===== src/rtl/sat_counter.sv =====
// Up-counter that sticks at all-ones; used for the pass and fail tallies.
module sat_counter #(
  parameter int unsigned CNT_W = 8
) (
  input  logic             CLK,
  input  logic             RST,
  input  logic             INC,
  output logic [CNT_W-1:0] COUNT
);

  logic [CNT_W-1:0] count_q;
  logic [CNT_W-1:0] count_d;

  always_comb begin
    count_d = count_q;
    if (INC && (count_q != {CNT_W{1'b1}})) begin
      count_d = count_q + CNT_W'(1);
    end
  end

  always_ff @(posedge CLK) begin
    if (RST) begin
      count_q <= '0;
    end else begin
      count_q <= count_d;
    end
  end

  assign COUNT = count_q;

endmodule : sat_counter


===== config.mk =====
export PLATFORM = asap7
export DESIGN_NAME = sat_counter
export DESIGN_NICKNAME = d
export VERILOG_FILES = /design/src/rtl/sat_counter.sv
export SDC_FILE = /design/constraint.sdc
export NUM_CORES = 1
export LEC_CHECK = 0
export BUFFER_PORTS_ARGS = -buffer_cell BUFx3_ASAP7_75t_R
export CELL_PAD_IN_SITES_DETAIL_PLACEMENT = 0
export CELL_PAD_IN_SITES_GLOBAL_PLACEMENT = 2
export CORE_MARGIN = 1.5
export CORE_UTILIZATION = 33
export CORNER = BC
export DETAILED_ROUTE_END_ITERATION = 8
export PLACE_DENSITY_LB_ADDON = 0.1
export SLEW_MARGIN = 20
export SYNTH_ARGS = -nofsm -noshare
export SYNTH_HDL_FRONTEND = slang
export SYNTH_SLANG_ARGS = --single-unit

===== constraint.sdc =====
# times in ps, capacitances in fF
create_clock -name CLK -period 246 [get_ports CLK]
set_input_delay 24.6 -clock CLK [delete_from_list [all_inputs] [get_ports CLK]]
set_output_delay 24.6 -clock CLK [all_outputs]
set_load 0.5 [all_outputs]

=== After elaboration in Yosys (flattened, before gate mapping) ===
Cells that the tools add are included.

* Memories kept: 0
* RAM bits: 0
* Latch bits: 0
* ROM bits: 0
* Register bits after elaboration: 8
* Output and inout bits: 8

* Div/mod/pow operators: 0
* Multiply operators: 0
* Shift operators: 0
* $lt $le $gt $ge: 0
* Equality and inequality tests: 1
* Reductions and logical operators: 1
* Add/subtract/negate cells: 1
* Muxes and demuxes: 0
* Bitwise logic cells: 0

{| class="wikitable"
|+ Operators by type and width
! kind !! count
|-
| 8-bit by 1-bit adder with 8-bit output, second input constant || 1
|-
| 8-bit != test, second input constant || 1
|-
| 1-bit logical AND || 1
|}

=== Logic depth before layout (Yosys ltp) ===
Gate-level depths: netlist (run 1).

* Word-level depth: 2
* Depth in mapped cells: 5
* Gate-level depth less buffers: 4

=== Worst setup path after synthesis (run 1) ===
Ideal clock, no wire load.

* Path kind: register to register
* From: reg count_q[3], in the netlist COUNT[3]
* To: reg count_q[6], in the netlist COUNT[6]
* Data arrival time: 153.1 ps
* Stages on the path, launching flop included: 5
* Setup time: 10.1 ps
* Path buffers: 0
* Slack: 82.8 ps
* Data required time: 235.9 ps
* Cell sequence: DFFHQNx1 -> OR3x1 -> OR4x1 -> OR3x1 -> OA211x2

* Cells in the longest elaborated chain, start to end: 2

{| class="wikitable"
|+ RTL lines
! what !! line !! RTL
|-
| start, declared || 11 || <nowiki>logic [CNT_W-1:0] count_q;</nowiki>
|-
| start signal, assigned || 25 || <nowiki>count_q <= count_d;</nowiki>
|-
| branches (longest 2 deep; another with 8-bit by 1-bit adder with 8-bit output) || - ||
|}

Parallel ways; which one is timed is not known.
A chain may end at the register's enable or synchronous reset.

=== Final worst setup path (run 1) ===
Same ends and word-level chain as after synthesis.

==> results of run 1 <==
==> worst paths after layout <==
check	from	to	slack, ps
setup / recovery	COUNT[3]	COUNT[6]	81
hold / removal	RST	COUNT[7]	5
setup reg to reg	COUNT[3]	COUNT[6]	81
hold reg to reg	COUNT[7]	COUNT[7]	39
==> worst max-delay path: stages, from the launching register on <==
cell and delay (ps):
DFFHQNx1_ASAP7_75t_R 52, OR3x1_ASAP7_75t_R 26, OR4x1_ASAP7_75t_R 34, OR3x1_ASAP7_75t_R 26, OA211x2_ASAP7_75t_R 24
==> cells by family (layout without fill, tap and decap cells) <==
logic type      count (synthesis)  after routing  synth area share, %
simple gates                   16             16                 26.6
buf+inv                        11             23                 9.11
compound gates                  9              9                 19.8
flops                           8              8                 41.7
xor+xnor                        1              1                 2.86
==> synth_stat cells <==
master / number
INVx1_ASAP7_75t_R: 10
DFFHQNx1_ASAP7_75t_R: 8
NOR2x1_ASAP7_75t_R: 4
OA211x2_ASAP7_75t_R: 3
OR4x1_ASAP7_75t_R: 3
AND2x2_ASAP7_75t_R: 2
AND3x1_ASAP7_75t_R: 2
AO21x1_ASAP7_75t_R: 2
AOI211x1_ASAP7_75t_R: 2
OR3x1_ASAP7_75t_R: 2
AND4x1_ASAP7_75t_R: 1
AOI21x1_ASAP7_75t_R: 1
BUFx2_ASAP7_75t_R: 1
NAND2x1_ASAP7_75t_R: 1
OAI21x1_ASAP7_75t_R: 1
OR4x2_ASAP7_75t_R: 1
XNOR2x2_ASAP7_75t_R: 1
==> through the flow <==
step | utilization (%) | worst slack (ps) | instance area, um2 | hold WS (ps) | instances
6_report | 47.9 | 81.3 | 7.44 | 4.61 | 85
5_1_grt | 47.9 | 77.5 | 7.44 | 4.47 | 85
4_1_cts | 47.9 | 81.5 | 7.44 | 4.80 | 85
3_5_place_dp | 46.5 | 77.5 | 7.22 | 35.0 | 82
3_3_place_gp | 46.5 | 80.1 | 7.22 | 35.0 | 82
2_1_floorplan | - | 82.8 | 5.60 | 19.3 | 45
==> power groups by stage <==
stage | combinational [W] | sequential [W] | clock (W)
after floorplan | 0.00000492 | 0.0000528 | 0
after global placement | 0.00000752 | 0.0000538 | 0
after detailed placement | 0.00000766 | 0.0000538 | 0
after CTS | 0.00000766 | 0.0000523 | 0.0000333
after global routing | 0.00000804 | 0.0000524 | 0.0000355
final | 0.00000757 | 0.0000523 | 0.0000335
==> layer usage <==
layer,GRT usage [%],vias up,routed length [um]
M4,1.58,12,6
M3,4.94,20,45
M7,0,-,0
M1,-,176,-
M5,1.95,0,7
M2,6.28,202,48
M6,0,0,0
==> layout make-up <==
| class | count | area (um2) |
|---|---|---|
| well taps | 28 | 0.816 |
| inverters | 10 | 0.437 |
| multi-input cells | 26 | 2.76 |
| fillers | 99 | 8.08 |
| flip-flops and latches | 8 | 2.33 |
| clock buffers | 3 | 0.219 |
| repair buffers | 10 | 0.875 |
==> out/qor.log, run 1 <==
INFO  run_status     status=completed
INFO  power_and_ir_drop power.switching_fraction=24.1%
INFO  power_and_ir_drop p_total=0.0000934W
INFO  cells_and_area nets=62
INFO  cells_and_area largest_register_ff_count=8
INFO  die            floorplan.io_pins=11
INFO  power_and_ir_drop share_clk_of_total_power=35.9%
INFO  synth          netlist_area_before_placement=5.60um2
INFO  synth          post_synth_main_area_contributors=DFFHQNx1_ASAP7_75t_R (42%), INVx1_ASAP7_75t_R (7.8%), AOI211x1_ASAP7_75t_R (6.3%)
INFO  timing         timing.clock.skew=1.48ps
INFO  worst_setup_path startpoint_type=flop
INFO  synth          ys.warnings.count=1
INFO  cts            cts_num_sinks=8
INFO  cells_and_area areaGrowthSynthToFinish=32.8%
INFO  power_and_ir_drop power.sequential.fraction=56.0%
INFO  cells_and_area num_antenna_cells=0
INFO  die            floorplan.initialDensity=36.1%
INFO  die            die_w=7.12um
INFO  synth          synthDominantAreaCellType=DFFHQNx1_ASAP7_75t_R
INFO  drt            postRouteAntennaNets=0
INFO  die            die_h=7.12um
INFO  timing         worst_pin_slew=45.2ps
INFO  cts            clock_tree.htree_level_count=1
INFO  cts            clk_latency=28ps
INFO  worst_setup_path timing.reg2reg.worst_path_depth=4
INFO  placement      hpwlAfterDp=86.6um
INFO  cts            tritoncts=built
INFO  drt            drt_first_iter_violations=5
INFO  worst_setup_path critical_setup_path_class=flop to flop
INFO  global_routing global_route_wire_length_before_repair=184um
INFO  die            std_cell_rows=14
INFO  cts            clkSlewWorstSetupHoldPaths=12ps
INFO  drt            detailroute.via_count=410
INFO  cells_and_area post_route_cells_drive_above_1_share=35.1%
INFO  worst_setup_path worst_path_fanout_max=6
INFO  timing         maxSlewHeadroom=85.9%
INFO  drt            drt-vias-per-instance=4.82
INFO  timing         timing.final.setup_violations=0
INFO  timing         timing.final.max_slew_violations=0
INFO  synth          postSynthRegisterBits=8
INFO  placement      io_buffers=10
INFO  cts            tritoncts_buffers=3
INFO  cts            postCtsResizedCells=0
INFO  min_path       hold_class=input pin to flop
INFO  synth          postSynthAreaPerCell=0.124um2
INFO  global_routing largest_net_degree_at_the_start_of_global_routing=8
INFO  power_and_ir_drop powerDensity=12600mW/mm2
INFO  timing         maximum_frequency_from_static_timing_analysis=6070MHz
INFO  placement      finalWeightedCongestion=0.476
INFO  die            core_area=15.5um2
INFO  synth          yosys.area.top_type_share=41.7%
INFO  power_and_ir_drop ir_drop=2940uV
INFO  drt            firstDrtPassIters=2
INFO  power_and_ir_drop comb_power_share=8.1%
INFO  cts            ctsHoldBuffers=0
INFO  synth          netlist-cell-type-count=17
INFO  timing         tns=0ps
INFO  drt            drt-total-wl=108um
INFO  cts            ctsRootBufferMaster=BUFx2_ASAP7_75t_R
INFO  drt            wl_per_cell=1.27um
INFO  global_routing grt_overflow=0
INFO  drt            drc=0
INFO  power_and_ir_drop power.leakage=4.24nW
INFO  min_path       hold_crit_depth=2
INFO  global_routing number_of_global_route_vias_before_repair=434
INFO  power_and_ir_drop power_report.internal_total=0.0000709W
INFO  synth          syn-instance-count=45
INFO  worst_setup_path end_kind=flop
INFO  synth          synth_fp_nets=48
INFO  synth          ys_seq_area_share=41.7%
INFO  global_routing grt.total_usage=2.98%
INFO  die            die_area=50.7um2
INFO  power_and_ir_drop power.net_switching=0.0000225W
INFO  timing         layout_worst_path_cycle_share=66.9%
INFO  cts            cts_setup_buffers=0
INFO  timing         hold_violations=0
INFO  run            maxCapViolCount=0
INFO  timing         rsz0062_at_grt=false
INFO  cells_and_area layout.cells.most_common_list=INVx1_ASAP7_75t_R (10), BUFx3_ASAP7_75t_R (10), DFFHQNx1_ASAP7_75t_R (8), NOR2x1_ASAP7_75t_R (4)
INFO  worst_setup_path cp.arrival=190ps
INFO  timing         timing.final.crit_period=165ps
INFO  cts            max-clock-path-buffers=2
INFO  worst_setup_path cp_data_required_time=272ps
Note: power is estimated with default switching activity, not from simulation.
==> run 2: changes to the inputs <==
CORE_UTILIZATION = 27   (was 33)
clock period = 130 ps   (was 246 ps; I/O delays follow)
==> out/qor.log, run 2 (synthesized netlist as in run 1, its figures left out) <==
INFO  die            floorplan.io_pins=11 [unchanged]
INFO  timing         timing.final.setup_violations=6 [+6]
INFO  die            floorplan.initialDensity=28.6% [-7.5 points]
INFO  die            die_h=7.55um [+6.1%]
INFO  placement      dpl.cell_count=99 [+21%]
INFO  worst_setup_path worst-r2r-setup-slack=-17ps [-98 ps]
INFO  cells_and_area final_cell_count_no_fill=108 [+27%]
INFO  worst_setup_path cp.arrival=167ps [-23 ps]
INFO  timing         worst_pin_slew=30.5ps [-14.7 ps]
INFO  drt            drc=0 [unchanged]
INFO  drt            drt_first_iter_violations=4 [-1]
INFO  cells_and_area post_route_cells_drive_above_1_share=56.6% [+21 points]
INFO  cts            tritoncts=built
INFO  cells_and_area areaGrowthSynthToFinish=67.2%
INFO  timing         maxSlewHeadroom=90.5% [+4.6 points]
INFO  global_routing grt.total_usage=2.98% [about the same]
INFO  cells_and_area nets=80 [+29%]
INFO  power_and_ir_drop powerDensity=20700mW/mm2 [+65%]
INFO  global_routing grt_overflow=0 [unchanged]
INFO  cells_and_area multi_input_comb_area=2.76um2 [unchanged]
INFO  global_routing use_m2=5.53% [-0.75 points]
INFO  worst_setup_path critical_setup_path_class=flop to flop
INFO  drt            firstDrtPassIters=3 [+1]
INFO  die            die_w=7.55um [+6.1%]
INFO  worst_setup_path startpoint_type=flop
INFO  global_routing global_route_wire_length_before_repair=217um [+18%]
INFO  placement      io_buffers=10 [unchanged]
INFO  die            die_area=57.0um2 [+13%]
INFO  cells_and_area layout_commonest_cell=BUFx3_ASAP7_75t_R
INFO  placement      dpl-instance-area=8.49um2 [+18%]
INFO  cts            cts_num_sinks=8 [unchanged]
INFO  run            maxCapViolCount=0 [unchanged]
INFO  die            std_cell_rows=16 [+2]
INFO  power_and_ir_drop power.leakage=7.13nW [+68%]
INFO  global_routing largest_net_degree_at_the_start_of_global_routing=6 [-2]
INFO  drt            detailroute.via_count=506 [+23%]
INFO  power_and_ir_drop ir_drop=6470uV [+120%]
INFO  global_routing grt-busiest-layer=M3
INFO  cells_and_area largest_register_ff_count=8 [unchanged]
INFO  timing         maximum_frequency_from_static_timing_analysis=6800MHz [+12%]
INFO  timing         rsz0062_at_grt=true
INFO  run_status     violations=setup timing
INFO  timing         timing.final.max_slew_violations=0 [unchanged]
INFO  drt            postRouteAntennaNets=0 [unchanged]
INFO  cts            max-clock-path-buffers=2 [unchanged]
INFO  global_routing use_m3=5.73% [+0.79 points]
INFO  placement      finalWeightedCongestion=0.471 [-1.1%]
INFO  worst_setup_path end_kind=flop
INFO  die            core_area=19.6um2 [+26%]
INFO  timing         fin_ws=-17.0ps [-98.3 ps]
INFO  timing         timing.final.crit_period=147ps [-17.7 ps]
INFO  drt            drt-vias-per-instance=4.69 [-2.9%]
INFO  placement      hpwlAfterDp=97.7um [+13%]
INFO  cts            ctsRootBufferMaster=BUFx2_ASAP7_75t_R
INFO  cts            clk_latency=28ps [about the same]
INFO  worst_setup_path worst_path_fanout_max=3 [-3]
INFO  cts            clock_tree.htree_level_count=1 [unchanged]
INFO  cells_and_area layout.cells.most_common_list=BUFx3_ASAP7_75t_R (25), DFFHQNx1_ASAP7_75t_R (7), INVx1_ASAP7_75t_R (7), BUFx2_ASAP7_75t_R (5), NOR2x1_ASAP7_75t_R (4)
INFO  global_routing number_of_global_route_vias_before_repair=503 [+16%]
INFO  cells_and_area fillers=111 [+12%]
INFO  cells_and_area num_antenna_cells=0 [unchanged]
INFO  cts            clkSlewWorstSetupHoldPaths=13ps [about the same]
INFO  timing         layout_worst_path_cycle_share=113% [+46 points]
INFO  min_path       hold_class=input pin to flop
INFO  cells_and_area final_design_area_no_fill=9.36um2 [+26%]
INFO  timing         timing.clock.skew=2.27ps [+0.790 ps]
INFO  run_status     status=finished, violations left
INFO  cts            tritoncts_buffers=3 [unchanged]
INFO  drt            wl_per_cell=1.19um [-6.7%]
INFO  drt            drt-total-wl=128um [+19%]
INFO  global_routing grt_use_m4=2.58% [+1.0 points]
INFO  timing         hold_violations=0 [unchanged]
INFO  cells_and_area seq_area=2.35um2 [+0.62%]
INFO  worst_setup_path cp_data_required_time=150ps [-122 ps]
==> run 2: worst max-delay path, cell delays in order, from the launching register on <==
cell and delay, ps:
DFFHQNx1_ASAP7_75t_R 42, OR4x1_ASAP7_75t_R 33, OR4x2_ASAP7_75t_R 31, NAND2x1_ASAP7_75t_R 12
OA211x2_ASAP7_75t_R 20
==> run 2: layout make-up <==
type | count | area share, %
multi-input combinational | 26 | 29.4
timing repair buffer | 28 | 27.3
sequential | 8 | 25.1
tap | 32 | 9.97
inverter | 10 | 5.14
clock buffer | 4 | 3.12
==> run 2: what timing repair did <==
action / in CTS / in global routing
hold buffers: 1 / 0
pin swaps: 6 / 3
endpoints found under the hold margin: 3 / 0
setup buffers: 4 / 2
setup endpoints to repair: 7 / 8
gates resized for setup: 8 / 0
==> run 2: final timing paths <==
check | from | to | depth (start not counted)
setup reg to reg | COUNT[4] | COUNT[0] | 4
setup / recovery | COUNT[4] | COUNT[0] | 4
hold reg to reg | COUNT[7] | COUNT[7] | 2
hold / removal | RST | COUNT[7] | 3
==> run 2: report_power, final <==
part	internal (W)	switching, W
logic	0.0000122	0.00000936
registers	0.0000955	0.00000221
clock network	0.0000406	0.0000338
total	0.000148	0.0000453
==> run 2: stage by stage <==
stage	hold WS (ps)	total power (W)	util (%)	setup WS [ps]	TNS, ps
final	5.93	0.000194	47.8	-17.0	-73.8
after global routing	5.00	0.000200	47.8	-19.8	-98.2
after CTS	5.35	0.000195	47.6	-16.1	-70.3
after detailed placement	24.4	0.000123	43.3	-22.2	-96.4
after global placement	23.8	0.000123	43.3	-19.3	-85.0
after floorplan	7.73	0.000109	-	-31.2	-121
==> run 2: metal layers <==
metal	routed length, um	vias up
M7	0	-
M6	0	0
M5	4	0
M4	11	8
M3	62	24
M2	48	261
M1	-	213
==> run 3: changes to the inputs <==
PLACE_DENSITY = 0.79   (was default)
PLACE_DENSITY_LB_ADDON = default   (was 0.1)
TNS_END_PERCENT = 5   (was default)
==> out/qor.log, run 3 (synthesized netlist as in run 1, its figures left out) <==
INFO  cells_and_area largest_register_ff_count=8 [unchanged]
INFO  die            core_area=19.6um2 [unchanged]
INFO  drt            postRouteAntennaNets=0 [unchanged]
INFO  power_and_ir_drop p_total=0.000194W [about the same]
INFO  timing         timing.final.max_slew_violations=0 [unchanged]
INFO  cts            clk_latency=28ps [about the same]
INFO  run            maxCapViolCount=0 [unchanged]
INFO  worst_setup_path cp.arrival=174ps [+7 ps]
INFO  cts            ctsRootBufferMaster=BUFx2_ASAP7_75t_R
INFO  drt            wl_per_cell=1.07um [-10%]
INFO  timing         hold_violations=0 [unchanged]
INFO  worst_setup_path cp_data_required_time=156ps [+6 ps]
INFO  cells_and_area layout.cells.most_common_list=BUFx3_ASAP7_75t_R (23), INVx1_ASAP7_75t_R (10), DFFHQNx1_ASAP7_75t_R (7), BUFx2_ASAP7_75t_R (5), NOR2x1_ASAP7_75t_R (4)
INFO  worst_setup_path worst_path_fanout_max=3 [unchanged]
INFO  worst_setup_path worstPathCellList=OR3x1 > OR4x1 > OR3x1 > OA211x2
INFO  placement      finalWeightedCongestion=0.478 [+1.4%]
INFO  die            die_h=7.55um [unchanged]
INFO  run_status     status=finished, violations left
INFO  power_and_ir_drop ir_drop=4570uV [-29%]
INFO  drt            drt-total-wl=112um [-13%]
INFO  power_and_ir_drop powerDensity=21600mW/mm2 [+4.2%]
INFO  die            floorplan.io_pins=11 [unchanged]
INFO  cells_and_area nets=77 [-3.8%]
INFO  drt            firstDrtPassIters=2 [-1]
INFO  global_routing global_route_wire_length_before_repair=202um [-6.9%]
INFO  cells_and_area areaGrowthSynthToFinish=60.4%
INFO  placement      io_buffers=10 [unchanged]
INFO  timing         maximum_frequency_from_static_timing_analysis=6770MHz [-0.53%]
INFO  worst_setup_path critPathTopFamily=simple AND/OR/NAND/NOR gates
INFO  global_routing largest_net_degree_at_the_start_of_global_routing=6 [unchanged]
INFO  cts            max-clock-path-buffers=2 [unchanged]
INFO  die            die_w=7.55um [unchanged]
INFO  placement      hpwlAfterDp=95.2um [-2.6%]
INFO  worst_setup_path critical_setup_path_class=flop to flop
INFO  global_routing grt_overflow=0 [unchanged]
INFO  timing         maxSlewHeadroom=90.1% [-0.34 points]
INFO  drt            detailroute.via_count=487 [-3.8%]
INFO  cts            cts_num_sinks=8 [unchanged]
INFO  global_routing number_of_global_route_vias_before_repair=495 [-1.6%]
INFO  die            std_cell_rows=16 [unchanged]
INFO  drt            drt-vias-per-instance=4.64 [-1.0%]
INFO  timing         timing.clock.skew=1.51ps [-0.763 ps]
INFO  die            die_area=57.0um2 [unchanged]
INFO  worst_setup_path worst_path_largest_cell_delay=43ps [about the same]
INFO  timing         rsz0062_at_grt=true
INFO  worst_setup_path end_kind=flop
INFO  worst_setup_path critical_path.most_common_cell=OR3x1_ASAP7_75t_R
INFO  cells_and_area layout_commonest_cell=BUFx3_ASAP7_75t_R
INFO  cts            tritoncts_buffers=3 [unchanged]
INFO  worst_setup_path cp_slowest_cell=DFFHQNx2_ASAP7_75t_R
INFO  cts            clkSlewWorstSetupHoldPaths=13ps [about the same]
INFO  cts            clock_tree.htree_level_count=1 [unchanged]
INFO  timing         fin_ws=-17.8ps [-0.779 ps]
INFO  power_and_ir_drop power.leakage=6.34nW [-11%]
INFO  worst_setup_path crit_buf_inv=0 [unchanged]
INFO  cells_and_area utilization=45.8% [-1.9 points]
INFO  timing         layout_worst_path_cycle_share=114% [+0.60 points]
INFO  run_status     violations=setup timing
INFO  timing         timing.final.crit_period=148ps [+0.779 ps]
INFO  cts            tritoncts=built
INFO  drt            drc=0 [unchanged]
INFO  timing         worst_pin_slew=31.6ps [+1.09 ps]
INFO  timing         timing.final.setup_violations=6 [unchanged]
INFO  cells_and_area num_antenna_cells=0 [unchanged]
INFO  cells_and_area post_route_cells_drive_above_1_share=52.1% [-4.5 points]
INFO  drt            drt_first_iter_violations=9 [+5]
INFO  global_routing grt.total_usage=2.77% [-0.21 points]
INFO  worst_setup_path startpoint_type=flop
INFO  min_path       hold_class=input pin to flop
INFO  die            floorplan.initialDensity=28.6% [unchanged]
run 3: worst paths after layout:
check / endpoint / from / cells past startpoint / slack (ps)
worst min-delay path: COUNT[7] / RST / 3 / 5
worst max-delay path: COUNT[6] / COUNT[3] / 4 / -18
worst max register to register: COUNT[6] / COUNT[3] / 4 / -18
worst min register to register: COUNT[7] / COUNT[7] / 2 / 48
run 3: worst reg2reg max path: stages, from the launching register on:
cell and delay (ps):
DFFHQNx2_ASAP7_75t_R 43, OR3x1_ASAP7_75t_R 22, OR4x1_ASAP7_75t_R 31, OR3x1_ASAP7_75t_R 26, OA211x2_ASAP7_75t_R 23
run 3: metrics by stage:
step	TNS, ps	hold WS, ps	worst slack [ps]	area, um2	cells
2_1_floorplan	-126	7.73	-31.2	5.61	45
5_1_grt	-87.0	4.84	-22.0	8.98	105
4_1_cts	-73.1	4.75	-18.7	8.95	105
3_5_place_dp	-100	23.5	-23.4	8.49	99
3_3_place_gp	-88.8	24.2	-19.7	8.49	99
6_report	-59.2	4.92	-17.8	8.98	105
run 3: metal layers:
metal	vias to the layer above	routed length, um	share of wire [%]	global-route usage (%)
M1	207	-	-	-
M2	252	51	46	6.03
M3	20	44	39	4.54
M4	8	10	8.9	1.79
M5	0	6	5.4	1.39
M6	0	0	0	0
M7	-	0	0	0
run 3: power by group:
part	switching [W]	total [W]	internal, W
clock	0.0000337	0.0000743	0.0000406
sequential	0.00000246	0.0000980	0.0000955
combinational	0.00000876	0.0000213	0.0000126
run 3: repair_timing:
item | CTS | global route
resized for setup | 1 | 1
pin swaps | 2 | 3
hold buffers | 1 | 0
endpoints found under the setup margin | 6 | 6
setup buffers | 1 | 0
endpoints found under the hold margin | 3 | 0
run 3: cell type report:
| type | instances | area (um2) |
|---|---|---|
| clock buffers | 4 | 0.292 |
| fillers | 105 | 10.6 |
| inverters | 10 | 0.437 |
| multi-input cells | 26 | 2.77 |
| flip-flops and latches | 8 | 2.35 |
| well taps | 32 | 0.933 |
| repair buffers | 25 | 2.20 |
